## config.mk

```make
export PLATFORM = asap7
export DESIGN_NAME = watchdog_reset
export DESIGN_NICKNAME = d
export VERILOG_FILES = /design/src/rtl/watchdog_reset_pkg.sv /design/src/rtl/wd_pulse_stretch.sv /design/src/rtl/watchdog_reset.sv
export SDC_FILE = /design/constraint.sdc
export NUM_CORES = 1
export LEC_CHECK = 0
export ABC_CLOCK_PERIOD_IN_PS = 630
export BUFFER_PORTS_ARGS = -buffer_cell BUFx2_ASAP7_75t_R
export CAP_MARGIN = 20
export CORE_UTILIZATION = 60
export CORNER = TC
export DETAILED_ROUTE_END_ITERATION = 8
export PLACE_DENSITY = 0.87
export SETUP_SLACK_MARGIN = 40.0
export SLEW_MARGIN = 20
export SYNTH_ARGS = -nofsm -noshare
export SYNTH_HDL_FRONTEND = slang
export SYNTH_SLANG_ARGS = --single-unit
```

## constraint.sdc

```tcl
# times in ps, capacitances in fF
create_clock -name CLK -period 630 [get_ports CLK]
set_input_delay 63 -clock CLK [delete_from_list [all_inputs] [get_ports CLK]]
set_output_delay 63 -clock CLK [all_outputs]
set_load 2 [all_outputs]
```

## src/rtl/watchdog_reset_pkg.sv

```systemverilog
// Shared definitions for the watchdog reset block.
// State encoding and default service key.
package watchdog_reset_pkg;

    typedef enum logic [1:0] {
        ST_DISABLED = 2'd0,
        ST_RUNNING  = 2'd1,
        ST_WARN     = 2'd2,
        ST_BITE     = 2'd3
    } wd_state_t;

    localparam logic [7:0] KEY_DEFAULT = 8'hA5;

endpackage

```

## src/rtl/wd_pulse_stretch.sv

```systemverilog
// Holds the reset request low for PULSE_LEN cycles after start.
// done marks the last low cycle; resetn releases on the next edge.
module wd_pulse_stretch #(
    parameter int PULSE_LEN = 8
) (
    input  logic CLK,
    input  logic RESET,
    input  logic start,
    output logic busy,
    output logic done,
    output logic resetn
);

    logic [7:0] cnt_q;
    logic       resetn_q;

    always_ff @(posedge CLK or negedge RESET) begin
        if (!RESET) begin
            cnt_q    <= '0;
            resetn_q <= 1'b1;
        end else if (start) begin
            cnt_q    <= 8'(PULSE_LEN - 1);
            resetn_q <= 1'b0;
        end else if (!resetn_q) begin
            if (cnt_q == 8'd0) begin
                resetn_q <= 1'b1;
            end else begin
                cnt_q <= cnt_q - 8'd1;
            end
        end
    end

    assign busy   = !resetn_q;
    assign done   = !resetn_q && (cnt_q == 8'd0);
    assign resetn = resetn_q;

endmodule

```

## src/rtl/watchdog_reset.sv

```systemverilog
// Watchdog: converts missed heartbeat kicks into a timed reset request.
// Status (bite_count, bad_key) only clears on RESET, never on a bite.
module watchdog_reset
    import watchdog_reset_pkg::*;
#(
    parameter int         CNT_W       = 16,
    parameter int         WARN_CYCLES = 64,
    parameter int         PULSE_LEN   = 8,
    parameter logic [7:0] KEY         = KEY_DEFAULT
) (
    input  logic             CLK,
    input  logic             RESET,
    input  logic             enable,
    input  logic [CNT_W-1:0] timeout_load,
    input  logic             kick_valid,
    input  logic [7:0]       kick_data,
    output logic             kick_ready,
    output logic             wd_resetn,
    output logic             warn,
    output logic [CNT_W-1:0] count,
    output logic [1:0]       state,
    output logic [7:0]       bite_count,
    output logic             bad_key
);

    localparam logic [CNT_W-1:0] WARN_C = CNT_W'(WARN_CYCLES);

    wd_state_t        state_q, state_d;
    logic [CNT_W-1:0] count_q, count_d;
    logic [CNT_W-1:0] eff_load;
    logic [CNT_W-1:0] count_dec;
    logic             warn_q;
    logic [7:0]       bites_q;
    logic             bad_q, bad_d;
    logic             kick_acc, kick_good, kick_bad;
    logic             bite_start;
    logic             pulse_busy, pulse_done;

    assign kick_ready = (state_q != ST_BITE);
    assign kick_acc   = kick_valid && kick_ready;
    assign kick_good  = kick_acc && (kick_data == KEY);
    assign kick_bad   = kick_acc && (kick_data != KEY);
    assign eff_load   = (timeout_load == '0) ? CNT_W'(1) : timeout_load;
    assign count_dec  = count_q - CNT_W'(1);

    always_comb begin
        state_d    = state_q;
        count_d    = count_q;
        bad_d      = bad_q;
        bite_start = 1'b0;
        unique case (state_q)
            ST_DISABLED: begin
                if (enable) begin
                    count_d = eff_load;
                    state_d = ST_RUNNING;
                end
            end
            ST_RUNNING, ST_WARN: begin
                // Bad key beats disable; disable beats kick and timeout.
                if (kick_bad) begin
                    bad_d      = 1'b1;
                    state_d    = ST_BITE;
                    bite_start = 1'b1;
                end else if (!enable) begin
                    count_d = '0;
                    state_d = ST_DISABLED;
                end else if (kick_good) begin
                    count_d = eff_load;
                    state_d = (eff_load <= WARN_C) ? ST_WARN : ST_RUNNING;
                end else if (count_q == '0) begin
                    state_d    = ST_BITE;
                    bite_start = 1'b1;
                end else begin
                    count_d = count_dec;
                    if (count_dec <= WARN_C) begin
                        state_d = ST_WARN;
                    end
                end
            end
            ST_BITE: begin
                if (pulse_busy && pulse_done) begin
                    if (enable) begin
                        count_d = eff_load;
                        state_d = ST_RUNNING;
                    end else begin
                        count_d = '0;
                        state_d = ST_DISABLED;
                    end
                end
            end
            default: state_d = ST_DISABLED;
        endcase
    end

    always_ff @(posedge CLK or negedge RESET) begin
        if (!RESET) begin
            state_q <= ST_DISABLED;
            count_q <= '0;
            warn_q  <= 1'b0;
            bites_q <= '0;
            bad_q   <= 1'b0;
        end else begin
            state_q <= state_d;
            count_q <= count_d;
            warn_q  <= (state_d == ST_WARN);
            bad_q   <= bad_d;
            if (bite_start && bites_q != 8'hFF) begin
                bites_q <= bites_q + 8'd1;
            end
        end
    end

    wd_pulse_stretch #(
        .PULSE_LEN(PULSE_LEN)
    ) u_pulse (
        .CLK   (CLK),
        .RESET (RESET),
        .start (bite_start),
        .busy  (pulse_busy),
        .done  (pulse_done),
        .resetn(wd_resetn)
    );

    assign warn       = warn_q;
    assign count      = count_q;
    assign state      = state_q;
    assign bite_count = bites_q;
    assign bad_key    = bad_q;

endmodule

```

## asap7_excerpts/config.mk

```make
# Excerpt of asap7/config.mk
# A value set with ?= is a default, which the design's own settings replace.
export DONT_USE_CELLS          = *x1p*_ASAP7* *xp*_ASAP7*
export DONT_USE_CELLS          += SDF* ICG*
export IO_PLACER_H             ?= M4
export IO_PLACER_V             ?= M5
export MIN_ROUTING_LAYER       ?= M2
export MIN_CLK_ROUTING_LAYER   ?= M4
export MAX_ROUTING_LAYER       ?= M7
```

## asap7_excerpts/tech.lef

```lef
# Excerpt of asap7/lef/asap7_tech_1x_201209.lef
LAYER M2
  TYPE ROUTING ;
  DIRECTION HORIZONTAL ;
  WIDTH 0.018 ;
  PITCH 0.045 0.036 ;
END M2
LAYER M3
  TYPE ROUTING ;
  DIRECTION VERTICAL ;
  PITCH 0.036 ;
  WIDTH 0.018 ;
END M3
LAYER M4
  TYPE ROUTING ;
  DIRECTION HORIZONTAL ;
  PITCH 0.048 ;
  WIDTH 0.024 ;
END M4
LAYER M5
  TYPE ROUTING ;
  DIRECTION VERTICAL ;
  PITCH 0.048 ;
  WIDTH 0.024 ;
END M5
LAYER M6
  TYPE ROUTING ;
  DIRECTION HORIZONTAL ;
  PITCH 0.064 ;
  WIDTH 0.032 ;
END M6
LAYER M7
  TYPE ROUTING ;
  DIRECTION VERTICAL ;
  PITCH 0.064 ;
  WIDTH 0.032 ;
  TYPE ROUTING ;
  DIRECTION VERTICAL ;
END M7
# Excerpt of asap7/lef/asap7sc7p5t_28_R_1x_220121a.lef
SITE asap7sc7p5t
  CLASS CORE ;
  SIZE 0.054 BY 0.270 ;
END asap7sc7p5t
```

## asap7_excerpts/setRC.tcl

```tcl
# Excerpt of asap7/setRC.tcl
# kohm/um and fF/um, for estimates until the routed wires are extracted.
set_layer_rc -layer M2 -resistance 4.62311E-02 -capacitance 1.84542E-01
set_layer_rc -layer M3 -resistance 3.63251E-02 -capacitance 1.53955E-01
set_layer_rc -layer M4 -resistance 2.03083E-02 -capacitance 1.89434E-01
set_layer_rc -layer M5 -resistance 1.93005E-02 -capacitance 1.71593E-01
set_layer_rc -layer M6 -resistance 1.18619E-02 -capacitance 1.76146E-01
set_layer_rc -layer M7 -resistance 1.25311E-02 -capacitance 1.47030E-01
set_wire_rc -signal -resistance 3.23151E-02 -capacitance 1.73323E-01
set_wire_rc -clock -resistance 5.13971E-02 -capacitance 1.44549E-01
```

## asap7_excerpts/cells.lib

```liberty
/* Excerpt of the cell library that the flow read, with its values unchanged. It holds, for a
   selection of cell families, the type with the most instances after synthesis of the first run. It
   also covers part of the worst setup path after synthesis of the first run. Some of that path's
   arcs have their delay table, with only the index points near the path's slews and loads. Where
   several tables fit an arc's edges, the slowest sets its delay; tables that set no delay on this
   path are left out. All files have the units and conditions of the first. Everything else is left
   out. */
/* asap7/lib/NLDM/asap7sc7p5t_INVBUF_RVT_TT_nldm_220122.lib.gz */
library (asap7sc7p5t_INVBUF_RVT_TT_nldm_211120) {
  delay_model : table_lookup;
  capacitive_load_unit (1,ff);
  leakage_power_unit : "1pW";
  time_unit : "1ps";
  voltage_unit : "1V";
  nom_temperature : 25;
  nom_voltage : 0.7;
  operating_conditions (PVT_0P7V_25C) {
    process : 1;
    temperature : 25;
    voltage : 0.7;
  }
  lu_table_template (delay_template_7x7_x1) {
    variable_1 : input_net_transition;
    variable_2 : total_output_net_capacitance;
  }
  cell (BUFx6f_ASAP7_75t_R) {
    area : 0.1458;
    pin (Y) {
      direction : output;
      function : "A";
      max_capacitance : 184.32;
      timing () {
        related_pin : "A";
        timing_sense : positive_unate;
        timing_type : combinational;
        cell_rise (delay_template_7x7_x1) {
          index_1 ("10, 20, 40");
          index_2 ("2.88, 5.76, 11.52");
          values ( \
            "16.4199, 18.8364, 23.095", \
            "19.7255, 22.1322, 26.3731", \
            "24.7103, 27.1907, 31.4782" \
          );
        }
      }
    }
    pin (A) {
      direction : input;
      capacitance : 1.20287;
      rise_capacitance : 1.20169;
      fall_capacitance : 1.20287;
    }
  }
  cell (INVx1_ASAP7_75t_R) {
    area : 0.04374;
    leakage_power () {
      value : 51.1588;
    }
    pin (Y) {
      direction : output;
      function : "!A";
      max_capacitance : 46.08;
    }
    pin (A) {
      direction : input;
      capacitance : 0.619928;
      rise_capacitance : 0.619928;
      fall_capacitance : 0.619647;
    }
  }
}
/* asap7/lib/NLDM/asap7sc7p5t_OA_RVT_TT_nldm_211120.lib.gz */
library (asap7sc7p5t_OA_RVT_TT_nldm_211120) {
  lu_table_template (delay_template_7x7_x1) {
    variable_1 : input_net_transition;
    variable_2 : total_output_net_capacitance;
  }
  cell (OA21x2_ASAP7_75t_R) {
    area : 0.10206;
    leakage_power () {
      value : 177.822;
    }
    pin (Y) {
      direction : output;
      function : "(A1 * B) + (A2 * B)";
      max_capacitance : 92.16;
      timing () {
        related_pin : "B";
        timing_sense : positive_unate;
        timing_type : combinational;
        when : "(A1 * !A2)";
        cell_fall (delay_template_7x7_x1) {
          index_1 ("10, 20");
          index_2 ("1.44, 2.88");
          values ( \
            "18.7101, 21.695", \
            "22.3075, 25.2924" \
          );
        }
      }
    }
    pin (A1) {
      direction : input;
      capacitance : 0.554684;
      rise_capacitance : 0.547145;
      fall_capacitance : 0.554684;
    }
    pin (A2) {
      direction : input;
      capacitance : 0.584891;
      rise_capacitance : 0.583924;
      fall_capacitance : 0.584891;
    }
    pin (B) {
      direction : input;
      capacitance : 0.572654;
      rise_capacitance : 0.572654;
      fall_capacitance : 0.565111;
    }
  }
}
/* asap7/lib/NLDM/asap7sc7p5t_SEQ_RVT_TT_nldm_220123.lib */
library (asap7sc7p5t_SEQ_RVT_TT_nldm_220123) {
  lu_table_template (delay_template_7x7) {
    variable_1 : input_net_transition;
    variable_2 : total_output_net_capacitance;
  }
  cell (DFFASRHQNx1_ASAP7_75t_R) {
    area : 0.37908;
    leakage_power () {
      value : 288.555;
    }
    pin (QN) {
      direction : output;
      function : "IQN";
      max_capacitance : 46.08;
      timing () {
        related_pin : "CLK";
        timing_sense : non_unate;
        timing_type : rising_edge;
        cell_rise (delay_template_7x7) {
          index_1 ("5, 10, 20");
          index_2 ("2.88, 5.76");
          values ( \
            "65.0016, 79.1087", \
            "66.7304, 80.8384", \
            "70.0939, 84.197" \
          );
        }
      }
    }
    pin (CLK) {
      direction : input;
      capacitance : 0.462899;
      rise_capacitance : 0.462899;
      fall_capacitance : 0.461096;
    }
    pin (D) {
      direction : input;
      capacitance : 0.561679;
      rise_capacitance : 0.561679;
      fall_capacitance : 0.558755;
    }
    pin (RESETN) {
      direction : input;
      capacitance : 0.73979;
      rise_capacitance : 0.73979;
      fall_capacitance : 0.737324;
    }
    pin (SETN) {
      direction : input;
      capacitance : 1.07945;
      rise_capacitance : 1.07724;
      fall_capacitance : 1.07945;
    }
    ff (IQN,IQNN) {
      clear : "!SETN";
      clocked_on : "CLK";
      next_state : "!D";
      preset : "!RESETN";
    }
  }
}
/* asap7/lib/NLDM/asap7sc7p5t_SIMPLE_RVT_TT_nldm_211120.lib.gz */
library (asap7sc7p5t_SIMPLE_RVT_TT_nldm_211120) {
  lu_table_template (delay_template_7x7_x1) {
    variable_1 : input_net_transition;
    variable_2 : total_output_net_capacitance;
  }
  cell (AND3x1_ASAP7_75t_R) {
    area : 0.08748;
    leakage_power () {
      value : 100.76;
    }
    pin (Y) {
      direction : output;
      function : "(A * B * C)";
      max_capacitance : 46.08;
    }
    pin (A) {
      direction : input;
      capacitance : 0.589755;
      rise_capacitance : 0.589102;
      fall_capacitance : 0.589755;
    }
    pin (B) {
      direction : input;
      capacitance : 0.553015;
      rise_capacitance : 0.553015;
      fall_capacitance : 0.541101;
    }
    pin (C) {
      direction : input;
      capacitance : 0.55229;
      rise_capacitance : 0.55229;
      fall_capacitance : 0.539277;
    }
  }
  cell (AND3x4_ASAP7_75t_R) {
    area : 0.20412;
    pin (Y) {
      direction : output;
      function : "(A * B * C)";
      max_capacitance : 184.32;
      timing () {
        related_pin : "B";
        timing_sense : positive_unate;
        timing_type : combinational;
        cell_rise (delay_template_7x7_x1) {
          index_1 ("20, 40, 80");
          index_2 ("2.88, 5.76, 11.52");
          values ( \
            "31.0746, 35.2876, 42.3055", \
            "35.4894, 39.7182, 46.8363", \
            "42.2205, 46.5761, 53.7814" \
          );
        }
      }
    }
    pin (A) {
      direction : input;
      capacitance : 0.994911;
      rise_capacitance : 0.993495;
      fall_capacitance : 0.994911;
    }
    pin (B) {
      direction : input;
      capacitance : 0.952843;
      rise_capacitance : 0.952843;
      fall_capacitance : 0.916372;
    }
    pin (C) {
      direction : input;
      capacitance : 0.984791;
      rise_capacitance : 0.984791;
      fall_capacitance : 0.947261;
    }
  }
  cell (AND4x1_ASAP7_75t_R) {
    area : 0.10206;
    pin (Y) {
      direction : output;
      function : "(A * B * C * D)";
      max_capacitance : 46.08;
      timing () {
        related_pin : "B";
        timing_sense : positive_unate;
        timing_type : combinational;
        cell_rise (delay_template_7x7_x1) {
          index_1 ("40, 80");
          index_2 ("0.72, 1.44");
          values ( \
            "35.6354, 39.8292", \
            "42.0412, 46.3338" \
          );
        }
      }
    }
    pin (A) {
      direction : input;
      capacitance : 0.59462;
      rise_capacitance : 0.593463;
      fall_capacitance : 0.59462;
    }
    pin (B) {
      direction : input;
      capacitance : 0.552521;
      rise_capacitance : 0.552521;
      fall_capacitance : 0.541169;
    }
    pin (C) {
      direction : input;
      capacitance : 0.549304;
      rise_capacitance : 0.549304;
      fall_capacitance : 0.53609;
    }
    pin (D) {
      direction : input;
      capacitance : 0.567779;
      rise_capacitance : 0.567779;
      fall_capacitance : 0.554802;
    }
  }
  cell (AND5x2_ASAP7_75t_R) {
    area : 0.2916;
    pin (Y) {
      direction : output;
      function : "(A * B * C * D * E)";
      max_capacitance : 368.64;
      timing () {
        related_pin : "B";
        timing_sense : positive_unate;
        timing_type : combinational;
        cell_rise (delay_template_7x7_x1) {
          index_1 ("10, 20, 40");
          index_2 ("5.76, 11.52");
          values ( \
            "46.1304, 59.2539", \
            "48.5044, 61.6299", \
            "53.0613, 66.2422" \
          );
        }
      }
    }
    pin (A) {
      direction : input;
      capacitance : 0.997415;
      rise_capacitance : 0.99156;
      fall_capacitance : 0.997415;
    }
    pin (B) {
      direction : input;
      capacitance : 0.948971;
      rise_capacitance : 0.948971;
      fall_capacitance : 0.914831;
    }
    pin (C) {
      direction : input;
      capacitance : 0.977818;
      rise_capacitance : 0.977818;
      fall_capacitance : 0.94302;
    }
    pin (D) {
      direction : input;
      capacitance : 0.947618;
      rise_capacitance : 0.947618;
      fall_capacitance : 0.90668;
    }
    pin (E) {
      direction : input;
      capacitance : 0.934934;
      rise_capacitance : 0.934934;
      fall_capacitance : 0.895598;
    }
  }
  cell (NOR3x1_ASAP7_75t_R) {
    area : 0.16038;
    pin (Y) {
      direction : output;
      function : "(!A * !B * !C)";
      max_capacitance : 46.08;
      timing () {
        related_pin : "B";
        timing_sense : negative_unate;
        timing_type : combinational;
        cell_fall (delay_template_7x7_x1) {
          index_1 ("10, 20");
          index_2 ("5.76, 11.52");
          values ( \
            "28.9939, 47.8134", \
            "32.4768, 51.2907" \
          );
        }
      }
    }
    pin (A) {
      direction : input;
      capacitance : 1.31584;
      rise_capacitance : 1.31584;
      fall_capacitance : 1.31276;
    }
    pin (B) {
      direction : input;
      capacitance : 1.27821;
      rise_capacitance : 1.22697;
      fall_capacitance : 1.27821;
    }
    pin (C) {
      direction : input;
      capacitance : 1.2352;
      rise_capacitance : 1.17855;
      fall_capacitance : 1.2352;
    }
  }
}
```

# Cells and area after synthesis of the first run, for the excerpt's cell types
# synth_cells_by_type
cell_type	count	area_um2
INVx1	40	1.750
DFFASRHQNx1	37	14.026
OA21x2	19	1.939
AND3x1	14	1.225
AND4x1	10	1.021
BUFx6f	3	0.437
AND5x2	1	0.292
AND3x4	1	0.204
NOR3x1	1	0.160
other types (30)	129	14.376
all cells	255	35.429

# Worst setup path after synthesis of the first run, arc by arc
# No wires, ideal clock.
# synth_launch
path_kind	register to register
launch_clock_arrival_ps	0.0
# synth_arcs
cell_type	pins	edge_in_out	input_slew_ps	fanout	output_load_fF	cell_delay_ps	out_arrival_ps
DFFASRHQNx1	CLK to QN	rise to rise	0.0	6	3.94	68.5	68.5
AND4x1	B to Y	rise to rise	48.1	1	1.20	39.8	108.2
BUFx6f	A to Y	rise to rise	19.5	9	6.10	22.2	130.4
AND5x2	B to Y	rise to rise	13.4	3	2.55	39.6	170.1
AND3x4	B to Y	rise to rise	21.7	4	4.33	33.6	203.7
NOR3x1	B to Y	rise to fall	17.8	8	6.53	34.2	237.9
BUFx6f	A to Y	fall to fall	56.0	10	6.74	33.7	271.6
OA21x2	B to Y	fall to fall	14.1	1	0.98	19.2	290.8
OAI22x1	B1 to Y	fall to rise	10.1	1	0.56	12.9	303.7
# synth_path_end
arrival_ps	303.7
t_required_ps	603.6
slack_ps	299.9

==> results of run 1 <==
==> critical path: cells and delay by family, from the launching register on <==
kind	cells	cell delay [ps]
AOI/OAI and AO/OA	2	56
DFF	1	82
and+or+nand+nor	4	218
==> Yosys cell counts (2+ instances only) <==
cell type,number,area [µm²]
OA211x2_ASAP7_75t_R,3,0.350
AO21x2_ASAP7_75t_R,2,0.204
AO32x1_ASAP7_75t_R,12,1.40
NOR2x1_ASAP7_75t_R,7,0.612
BUFx2_ASAP7_75t_R,6,0.437
AO21x1_ASAP7_75t_R,11,0.962
AO221x1_ASAP7_75t_R,2,0.292
OR3x1_ASAP7_75t_R,9,0.787
AND4x1_ASAP7_75t_R,10,1.02
AOI22x1_ASAP7_75t_R,4,0.583
INVx1_ASAP7_75t_R,40,1.75
AND3x1_ASAP7_75t_R,14,1.22
NAND2x1_ASAP7_75t_R,9,0.787
OAI21x1_ASAP7_75t_R,5,0.583
AND2x2_ASAP7_75t_R,8,0.700
BUFx6f_ASAP7_75t_R,3,0.437
OR4x1_ASAP7_75t_R,7,0.714
XNOR2x2_ASAP7_75t_R,9,1.44
AOI21x1_ASAP7_75t_R,7,0.816
AND5x1_ASAP7_75t_R,3,0.350
OR2x2_ASAP7_75t_R,3,0.262
OA21x2_ASAP7_75t_R,19,1.94
OAI22x1_ASAP7_75t_R,7,1.02
OR4x2_ASAP7_75t_R,2,0.233
XOR2x2_ASAP7_75t_R,3,0.481
DFFASRHQNx1_ASAP7_75t_R,37,14.0
==> cell type report <==
class / instances / area (µm²) / area share
clock buffers: 8 / 0.846 / 0.0198
inverters: 40 / 1.75 / 0.0410
multi-input cells: 167 / 18.6 / 0.437
flip-flops and latches: 37 / 14.0 / 0.329
well taps: 56 / 1.63 / 0.0383
tie cells: 37 / 1.62 / 0.0379
repair buffers: 57 / 4.16 / 0.0974
==> worst paths after layout <==
kind,to,slack [ps],cells past startpoint
max in group asynchronous,u_pulse.resetn$_DFF_PN1_,517,1
hold / removal,count[5]$_DFFE_PN0P_,28,3
hold reg to reg,bite_count[5]$_DFFE_PN0P_,64,1
setup reg to reg,count[11]$_DFFE_PN0P_,251,6
min in group asynchronous,count[12]$_DFFE_PN0P_,33,1
setup / recovery,count[11]$_DFFE_PN0P_,251,6
==> state kept, by name, indices dropped and copies added (netlist names) <==
register        count
state               2
u_pulse.resetn      1
u_pulse.cnt_q       8
bite_count          8
bad_key             1
count              16
warn                1
==> power by group <==
part,switching (µW),total [µW],internal [µW]
Sequential,35.3,138,103
Clock,23.2,46.0,22.9
Combinational,149,287,138
Total,207,471,264
==> cell families after synthesis <==
logic type             after synthesis
other                                1
flip-flops                          37
buffers and inverters               50
XOR/XNOR                            12
AND/OR/NAND/NOR                     78
AO/OA/AOI/OAI                       77
==> per-layer routing <==
layer | global-route usage | share of wire
M2 | 0.225 | 0.34
M3 | 0.191 | 0.47
M4 | 0.0288 | 0.14
M5 | 0.0315 | 0.046
M6 | 0 | 0
M7 | 0 | 0
==> metrics by stage <==
step	std cells	setup slack [ps]	power, µW
after floorplan	291	300	386
after global placement	394	265	421
after detailed placement	394	261	424
after CTS	402	257	469
after global routing	402	247	487
final	402	251	471
==> flow_summary.rst, run 1 <==
.. list-table::
   :header-rows: 1

   * - Metric
     - Value
   * - Status
     - complete, no violations
   * - Vias/cell
     - 7.22
   * - Synth warnings
     - 1
   * - Hold buffers post-CTS
     - 0
   * - Routed vias
     - 2904
   * - Setup repair after global routing missed its margin
     - no
   * - Iteration-0 DRC Markers
     - 81
   * - Power density normalized to cell area
     - 11000 nW/µm²
   * - Fmax
     - 2640 MHz
   * - CTS tree
     - built
   * - Type of the tightest min-delay check
     - primary input to register
   * - Die outline area
     - 93.8 µm²
   * - Tightest Pin Transition
     - 167 ps
   * - Startpoint types
     - register
   * - Max-slew headroom
     - 0.479
   * - Clk Latency, worst-skew pair
     - 55 ps
   * - Mapped Cells
     - 255
   * - Number of buffers added on ports
     - 57
   * - Floorplan die width
     - 9.68 µm
   * - Vias in the first global route
     - 2633
   * - Filler cells
     - 322
   * - Placeable core area
     - 57.6 µm²
   * - First-pass GRT wire length
     - 1160 µm
   * - Number of nets in the layout
     - 373
   * - Area added between synthesis and finish
     - 20.5%
   * - Placed wire-length estimate
     - 543 µm
   * - Critical path startpoint
     - count[2]$_DFFE_PN0P_
   * - Number of library cell types mapped by synthesis
     - 39
   * - Post-Route Utilization
     - 0.741
   * - Clk slew on worst S/H paths
     - 34 ps
   * - Synthesized-area fraction occupied by ao, oa, aoi and oai cells
     - 0.254
   * - Maximum fanout along the worst path
     - 17
   * - Post-CTS Repair Setup Buffers
     - 0
   * - Maximum vdd drop
     - 2.68 mV
   * - IO Pins
     - 58
   * - Routed len/inst
     - 1.78 µm
   * - Start point of the worst hold path
     - timeout_load[5]
   * - DIE HEIGHT
     - 9.68 µm
   * - M4 layer wire length in the routed design
     - 100 µm
   * - Max Transition Viols Final
     - 0
   * - Root Buffer Master
     - BUFx2_ASAP7_75t_R
   * - Total congestion overflow
     - 0
   * - Startpoint of the worst register-to-register path
     - count[2]$_DFFE_PN0P_
   * - Leading register cell type out of synthesis
     - DFFASRHQNx1_ASAP7_75t_R
   * - Combinational family with the most area after synthesis
     - compound AO/OA/AOI/OAI gates
   * - Data arrival, critical path
     - 412 ps
   * - Clock Sinks
     - 37
   * - Crit path cell chain
     - AND4x1 -> AND5x2 -> AND3x4 -> NOR3x1 -> OA21x2 -> OAI22x1
   * - Cell leakage power
     - 0.0285 µW
   * - Max Cap Violations
     - 0
   * - M2 layer wirelength in the final routing
     - 242 µm
   * - Simple-gate share of the synthesized area
     - 0.218
   * - Post-route design area
     - 42.7 µm²
   * - Min Hold Slack
     - 27.8 ps
   * - Overall global routing resource usage
     - 0.0974
   * - DR DRC count
     - 0
   * - Required time reported for the critical path endpoint
     - 662 ps
   * - Post-layout min period
     - 379 ps
   * - Remaining number of nets flagged by the antenna check after routing
     - 0
   * - Sequential cell area fraction in the yosys report
     - 0.396
   * - Synthesized-area fraction occupied by xor and xnor cells
     - 0.0543
   * - Final RePlAce weighted congestion
     - 0.562
   * - Post_cts resized
     - 0
   * - Synth Cell Area
     - 35.4 µm²
   * - Adder-Cell Fraction of Synth Area
     - 0
   * - Number of buffers between clock root and the deepest sink
     - 2
   * - Endpoint type of the worst setup path
     - register
   * - Wirelength, routed
     - 715 µm
   * - Most common library cell in the layout ignoring fill and taps
     - BUFx2_ASAP7_75t_R
   * - M3 routed wirelength
     - 338 µm
   * - Core Rows
     - 28
   * - Portion of the clock cycle consumed by the worst path in the final layout
     - 0.602
   * - Syn Area/Cell
     - 0.139 µm²
   * - Setup-failing EPs final
     - 0
   * - Largest stage delay, worst path
     - 82 ps
   * - Crit path max-delay cell type
     - DFFASRHQNx1_ASAP7_75t_R
   * - Setup total negative slack
     - 0 ps
   * - Critical path start-end classification
     - register to register
   * - Fraction of final layout cells sized beyond drive strength 1
     - 0.350
   * - Pin count of the biggest net entering global routing
     - 38
   * - Starting density of the core
     - 0.615
   * - Final hold viol count
     - 0
   * - TritonRoute pass-1 iters
     - 4
   * - Commonest non-fill, non-tap cells in the layout
     - 63 x BUFx2_ASAP7_75t_R, 40 x INVx1_ASAP7_75t_R, 37 x DFFASRHQNx1_ASAP7_75t_R, 37 x TIEHIx1_ASAP7_75t_R, 19 x OA21x2_ASAP7_75t_R
   * - # H-tree levels
     - 2
   * - Clock skew
     - 6.32 ps
   * - Antenna cell count
     - 0
   * - TritonCTS buffer count
     - 5
   * - Register bit count reported by yosys
     - 37
   * - Share of synthesized flip-flops with an asynchronous set or reset
     - 1.00
   * - Cell area after placement
     - 41.8 µm²
(Power assumes the default switching activity.)
==> run 2: changes to the inputs <==
ABC_CLOCK_PERIOD_IN_PS = 385   (was 630)
CORE_UTILIZATION = 56   (was 60)
PLACE_DENSITY = 0.82   (was 0.87)
clock period = 385 ps   (was 630 ps; I/O delays follow)
==> run 2 against run 1 <==
  * Sequential power increased by 52%
  * Non-clock buffer count increased by 19
  * Clock-buffer cell count decreased by 2
  * Clock skew increased by 0.16 ps
  * Total power increased by 71%
  * Global-route usage decreased by 0.20 points
  * Sequential share of layout area decreased by 1.3 points
  * Highest routed layer unchanged
  * Worst hold slack got worse by 23 ps
  * Wire length increased by 8.7%
  * Die area increased by 5.7%
  * Critical path depth increased by 1
  * Largest power group unchanged
==> flow_summary.rst, run 2 (same netlist as run 1, synthesis figures left out) <==
.. list-table::
   :header-rows: 1

   * - Metric
     - Value
   * - Filler cells
     - 368 (+14%)
   * - Routed vias
     - 3003 (+3.4%)
   * - Worst slack after detailed placement
     - 43.3 ps (-218 ps)
   * - Number of buffers between clock root and the deepest sink
     - 2 (unchanged)
   * - Type of the tightest min-delay check
     - primary input to asynchronous set/reset pin
   * - Floorplan die width
     - 9.95 µm (+2.8%)
   * - Required time reported for the critical path endpoint
     - 423 ps (-239 ps)
   * - Placed wire-length estimate
     - 577 µm (+6.2%)
   * - Commonest non-fill, non-tap cells in the layout
     - 64 x BUFx2_ASAP7_75t_R, 40 x INVx1_ASAP7_75t_R, 37 x DFFASRHQNx1_ASAP7_75t_R, 37 x TIEHIx1_ASAP7_75t_R, 19 x OA21x2_ASAP7_75t_R
   * - DIE HEIGHT
     - 9.95 µm (+2.8%)
   * - Fmax
     - 2920 MHz (+11%)
   * - Critical path startpoint
     - count[0]$_DFFE_PN0P_
   * - First-pass GRT wire length
     - 1210 µm (+4.8%)
   * - Most common library cell in the layout ignoring fill and taps
     - BUFx2_ASAP7_75t_R
   * - Register-to-Register Path Depth
     - 7 (+1)
   * - DR DRC count
     - 0 (unchanged)
   * - Core Rows
     - 29 (+3.6%)
   * - Number of nets in the layout
     - 392 (+5.1%)
   * - Setup-failing EPs final
     - 0 (unchanged)
   * - Final hold viol count
     - 0 (unchanged)
   * - IO Pins
     - 58 (unchanged)
   * - Root Buffer Master
     - BUFx2_ASAP7_75t_R
   * - Starting density of the core
     - 0.574 (-0.0416)
   * - Placeable core area
     - 61.7 µm² (+7.2%)
   * - Die outline area
     - 99.1 µm² (+5.7%)
   * - Startpoint of the worst register-to-register path
     - count[0]$_DFFE_PN0P_
   * - Remaining number of nets flagged by the antenna check after routing
     - 0 (unchanged)
   * - Endpoint type of the worst setup path
     - register
   * - Cell leakage power
     - 0.0310 µW (+8.8%)
   * - Maximum vdd drop
     - 4.37 mV (+63%)
   * - Iteration-0 DRC Markers
     - 67 (-17%)
   * - Clock Sinks
     - 37 (unchanged)
   * - Setup repair after global routing missed its margin
     - yes
   * - Clk slew on worst S/H paths
     - 41 ps (+7 ps)
   * - Pin count of the biggest net entering global routing
     - 38 (unchanged)
   * - Power density normalized to cell area
     - 18100 nW/µm² (+64%)
   * - Wirelength, routed
     - 777 µm (+8.7%)
   * - Total congestion overflow
     - 0 (unchanged)
   * - Max Cap Violations
     - 0 (unchanged)
   * - Clock skew
     - 6.48 ps (+0.157 ps)
   * - Critical path start-end classification
     - register to register
   * - TritonCTS buffer count
     - 5 (unchanged)
   * - End point of the critical path
     - count[14]$_DFFE_PN0P_
   * - Max Transition Viols Final
     - 0 (unchanged)
   * - Max reg flops
     - 16 (unchanged)
   * - Tightest Pin Transition
     - 165 ps (-1.33 ps)
   * - Area added between synthesis and finish
     - 25.6%
   * - Antenna cell count
     - 0 (unchanged)
   * - Max-slew headroom
     - 0.483 (+0.00416)
   * - Number of buffers added on ports
     - 57 (unchanged)
   * - Portion of the clock cycle consumed by the worst path in the final layout
     - 0.888 (+0.286)
   * - Maximum fanout along the worst path
     - 8 (-9)
   * - Routed len/inst
     - 1.84 µm (+3.3%)
   * - Fraction of final layout cells sized beyond drive strength 1
     - 0.389 (+0.0393)
   * - Setup total negative slack
     - 0 ps (unchanged)
   * - Reg-to-reg endpoint
     - count[14]$_DFFE_PN0P_
   * - TritonRoute pass-1 iters
     - 4 (unchanged)
   * - CTS tree
     - built
   * - Data arrival, critical path
     - 380 ps (-31 ps)
   * - Post-layout min period
     - 342 ps (-37.2 ps)
   * - Overall global routing resource usage
     - 0.0954 (-0.00201)
   * - Final RePlAce weighted congestion
     - 0.597 (+6.3%)
   * - Status
     - complete, no violations
   * - Clk Latency, worst-skew pair
     - 57 ps (+2 ps)
   * - Startpoint types
     - register
   * - Vias/cell
     - 7.10 (-1.7%)
   * - Vias in the first global route
     - 2620 (-0.49%)
   * - Setup ws final
     - 43.0 ps (-208 ps)
   * - Slack of the worst reg-to-reg path
     - 43 ps (-208 ps)
   * - # H-tree levels
     - 2 (unchanged)
[run 2: layout make-up]
type	count	area, µm²	share of cell area
clock buffers	6	0.569	0.0128
clock inverters	2	0.204	0.00459
inverters	40	1.75	0.0393
multi-input cells	167	18.8	0.422
flip-flops and latches	37	14.0	0.315
well taps	58	1.69	0.0380
tie cells	37	1.62	0.0364
repair buffers	76	5.85	0.131
[run 2: stage by stage]
stage / total power, µW / area (µm²) / util / cells / hold WS (ps)
finish: 806 / 44.5 / 0.721 / 423 / 4.77
global route: 833 / 44.5 / 0.721 / 423 / 6.05
CTS: 794 / 44.2 / 0.715 / 420 / 8.79
detailed placement: 721 / 43.0 / 0.697 / 409 / 64.0
global placement: 716 / 43.0 / 0.697 / 409 / 63.6
floorplan: 631 / 37.0 / - / 291 / 11.8
[run 2: worst max-delay path, cell delays in order (launching register included)]
cell and delay [ps]:
DFFASRHQNx1_ASAP7_75t_R 83, AND4x1_ASAP7_75t_R 49, BUFx6f_ASAP7_75t_R 26, AND3x2_ASAP7_75t_R 39, AND5x1_ASAP7_75t_R 54, AND4x1_ASAP7_75t_R 36, AO21x1_ASAP7_75t_R 17, AO21x1_ASAP7_75t_R 19
[run 2: metal layers]
metal | routed length (µm) | vias to the layer above | track usage
M1 | - | 1098 | -
M2 | 279 | 1599 | 0.219
M3 | 373 | 265 | 0.187
M4 | 93 | 41 | 0.0302
M5 | 30 | 0 | 0.0293
M6 | 0 | 0 | 0
M7 | 0 | - | 0
[run 2: worst min path at each step]
stage                                   start                        end  slack, ps
floorplan                               RESET   u_pulse.resetn$_DFF_PN1_         12
global placement    bite_count[5]$_DFFE_PN0P_  bite_count[5]$_DFFE_PN0P_         64
detailed placement  bite_count[5]$_DFFE_PN0P_  bite_count[5]$_DFFE_PN0P_         64
CTS                                     RESET       count[6]$_DFFE_PN0P_          9
global route                  timeout_load[9]       count[9]$_DFFE_PN0P_          6
finish                                  RESET       count[6]$_DFFE_PN0P_          5
[run 2: timing repair]
| action | in CTS | in global routing |
|---|---|---|
| hold endpoints to repair | 2 | 0 |
| cloned | 0 | 0 |
| endpoints found under the setup margin | 3 | 2 |
| setup buffers | 1 | 3 |
| gates resized for setup | 1 | 2 |
| pin swaps | 0 | 1 |
| hold buffers | 2 | 0 |
[run 2: report_power, final]
part / internal (µW) / switching, µW / leakage [µW]
Combinational: 254 / 271 / 0.0239
Clock: 27.5 / 43.0 / 0.000904
Sequential: 167 / 42.3 / 0.00620
==> run 3: changes to the inputs <==
HOLD_SLACK_MARGIN = 8.0   (was not set)
==> run 3 against run 2 <==
  * Design area up 0.16%
  * Sequential share of layout area shrank 0.052 points
  * Register-to-register slack improved by 2 ps
  * Sequential power about the same
  * Combinational power barely moved
  * Die area did not move
  * Clock power hardly changed
  * Total power about the same
  * Global-route usage did not move
  * Final cell count is 0.24% higher
  * Critical path type unchanged
  * Critical endpoint unchanged
  * Largest cell class unchanged
  * Highest routed layer unchanged
==> flow_summary.rst, run 3 (same netlist as run 1, synthesis figures left out) <==
.. list-table::
   :header-rows: 1

   * - Metric
     - Value
   * - Status
     - complete, no violations
   * - Overall global routing resource usage
     - 0.0954 (unchanged)
   * - DIE HEIGHT
     - 9.95 µm (unchanged)
   * - Final RePlAce weighted congestion
     - 0.597 (unchanged)
   * - Clock skew
     - 6.29 ps (-0.192 ps)
   * - Maximum fanout along the worst path
     - 8 (unchanged)
   * - Min Hold Slack
     - 5.08 ps (+0.307 ps)
   * - Max-slew headroom
     - 0.481 (-0.00168)
   * - TritonCTS buffer count
     - 5 (unchanged)
   * - Critical path start-end classification
     - register to register
   * - Post-layout min period
     - 340 ps (-2.02 ps)
   * - First-pass GRT wire length
     - 1210 µm (unchanged)
   * - Number of buffers added on ports
     - 57 (unchanged)
   * - TritonRoute pass-1 iters
     - 4 (unchanged)
   * - DR DRC count
     - 0 (unchanged)
   * - Area added between synthesis and finish
     - 25.8%
   * - Register-to-Register Path Depth
     - 7 (unchanged)
   * - Number of buffers between clock root and the deepest sink
     - 2 (unchanged)
   * - Fmax
     - 2940 MHz (+0.59%)
   * - Tightest Pin Transition
     - 166 ps (+0.536 ps)
   * - Total congestion overflow
     - 0 (unchanged)
   * - IO Pins
     - 58 (unchanged)
   * - Clk Latency, worst-skew pair
     - 56 ps (about the same)
   * - Setup repair after global routing missed its margin
     - yes
   * - Die outline area
     - 99.1 µm² (unchanged)
   * - Vias/cell
     - 6.99 (-1.5%)
   * - Starting density of the core
     - 0.574 (unchanged)
   * - Max Cap Violations
     - 0 (unchanged)
   * - Post-Route Utilization
     - 0.722 (+0.00118)
   * - Power density normalized to cell area
     - 18100 nW/µm² (-0.16%)
   * - Max reg flops
     - 16 (unchanged)
   * - Setup-failing EPs final
     - 0 (unchanged)
   * - Maximum vdd drop
     - 4.37 mV (about the same)
   * - Type of the tightest min-delay check
     - primary input to asynchronous set/reset pin
   * - Endpoint type of the worst setup path
     - register
   * - Wirelength, routed
     - 781 µm (+0.51%)
   * - Final hold viol count
     - 0 (unchanged)
   * - Core Rows
     - 29 (unchanged)
   * - Pin count of the biggest net entering global routing
     - 38 (unchanged)
   * - Remaining number of nets flagged by the antenna check after routing
     - 0 (unchanged)
   * - Floorplan die width
     - 9.95 µm (unchanged)
   * - Placeable core area
     - 61.7 µm² (unchanged)
   * - Required time reported for the critical path endpoint
     - 424 ps (about the same)
   * - Data arrival, critical path
     - 379 ps (-2 ps)
   * - Root Buffer Master
     - BUFx2_ASAP7_75t_R
   * - Max Transition Viols Final
     - 0 (unchanged)
   * - Setup total negative slack
     - 0 ps (unchanged)
   * - Placed wire-length estimate
     - 577 µm (unchanged)
   * - Portion of the clock cycle consumed by the worst path in the final layout
     - 0.883 (-0.00524)
   * - Fraction of final layout cells sized beyond drive strength 1
     - 0.391 (+0.00167)
   * - Filler cells
     - 367 (-0.27%)
   * - CTS tree
     - built
   * - Number of nets in the layout
     - 393 (+0.26%)
   * - Vias in the first global route
     - 2620 (unchanged)
   * - Antenna cell count
     - 0 (unchanged)
   * - Commonest non-fill, non-tap cells in the layout
     - 65 x BUFx2_ASAP7_75t_R, 40 x INVx1_ASAP7_75t_R, 37 x DFFASRHQNx1_ASAP7_75t_R, 37 x TIEHIx1_ASAP7_75t_R, 19 x OA21x2_ASAP7_75t_R
   * - Routed len/inst
     - 1.84 µm (+0.28%)
   * - Startpoint types
     - register
   * - Routed vias
     - 2965 (-1.3%)
   * - Clk slew on worst S/H paths
     - 41 ps (about the same)
   * - Design Power
     - 806 µW (about the same)
   * - # H-tree levels
     - 2 (unchanged)
   * - Iteration-0 DRC Markers
     - 45 (-33%)
   * - Most common library cell in the layout ignoring fill and taps
     - BUFx2_ASAP7_75t_R
   * - Clock Sinks
     - 37 (unchanged)
   * - Cell leakage power
     - 0.0311 µW (+0.22%)
   * - Slack of the worst reg-to-reg path
     - 45 ps (+2 ps)
[run 3: cell types whose count changed in the layout (fill, tap and decap cells not counted), sizes merged]
cell,delta
BUF,+1
[run 3: metal layers]
| layer | track usage | wire (µm) |
|---|---|---|
| M7 | 0 | 0 |
| M6 | 0 | 0 |
| M5 | 0.0293 | 29 |
| M4 | 0.0302 | 95 |
| M3 | 0.187 | 378 |
| M2 | 0.219 | 278 |
[run 3: path summary, 6_finish.rpt]
path	from	end
worst max-delay path	count[0]$_DFFE_PN0P_	count[14]$_DFFE_PN0P_
worst min-delay path	RESET	count[6]$_DFFE_PN0P_
worst max register to register	count[0]$_DFFE_PN0P_	count[14]$_DFFE_PN0P_
worst min register to register	bite_count[5]$_DFFE_PN0P_	bite_count[5]$_DFFE_PN0P_
max in group asynchronous	RESET	u_pulse.resetn$_DFF_PN1_
min in group CLK	timeout_load[2]	count[2]$_DFFE_PN0P_
[run 3: worst max-delay path, cell delays in order, from the launching register on]
cell                     delay [ps]
DFFASRHQNx1_ASAP7_75t_R          83
AND4x1_ASAP7_75t_R               48
BUFx6f_ASAP7_75t_R               26
AND3x2_ASAP7_75t_R               38
AND5x1_ASAP7_75t_R               54
AND4x1_ASAP7_75t_R               35
AO21x1_ASAP7_75t_R               17
AO21x1_ASAP7_75t_R               19
[run 3: cell type report]
cell class / instances / area (µm²) / share of cell area
multi-input combinational: 167 / 18.8 / 0.422
sequential: 37 / 14.0 / 0.315
timing repair buffer: 77 / 5.92 / 0.133
inverter: 40 / 1.75 / 0.0393
tap: 58 / 1.69 / 0.0379
tie: 37 / 1.62 / 0.0363
clock buffer: 6 / 0.569 / 0.0128
clock inverter: 2 / 0.204 / 0.00458
[run 3: metrics by stage]
step,setup WS (ps),area (µm²),std cells
final,45.1,44.6,424
after global routing,36.7,44.6,424
after CTS,43.5,44.2,420
after detailed placement,43.3,43.0,409
after global placement,47.2,43.0,409
after floorplan,54.9,37.0,291
[run 3: power by group]
part	total, µW	internal [µW]	switching (µW)
clock network	70.5	27.5	43.0
logic	526	255	271
registers	210	167	42.3
total	806	449	356
[run 3: repair_timing]
item | CTS | global route
setup endpoints to repair | 3 | 2
hold endpoints to repair | 2 | 1
gates resized for setup | 1 | 2
pin swaps | 0 | 1
hold buffers | 2 | 1
setup buffers | 1 | 3
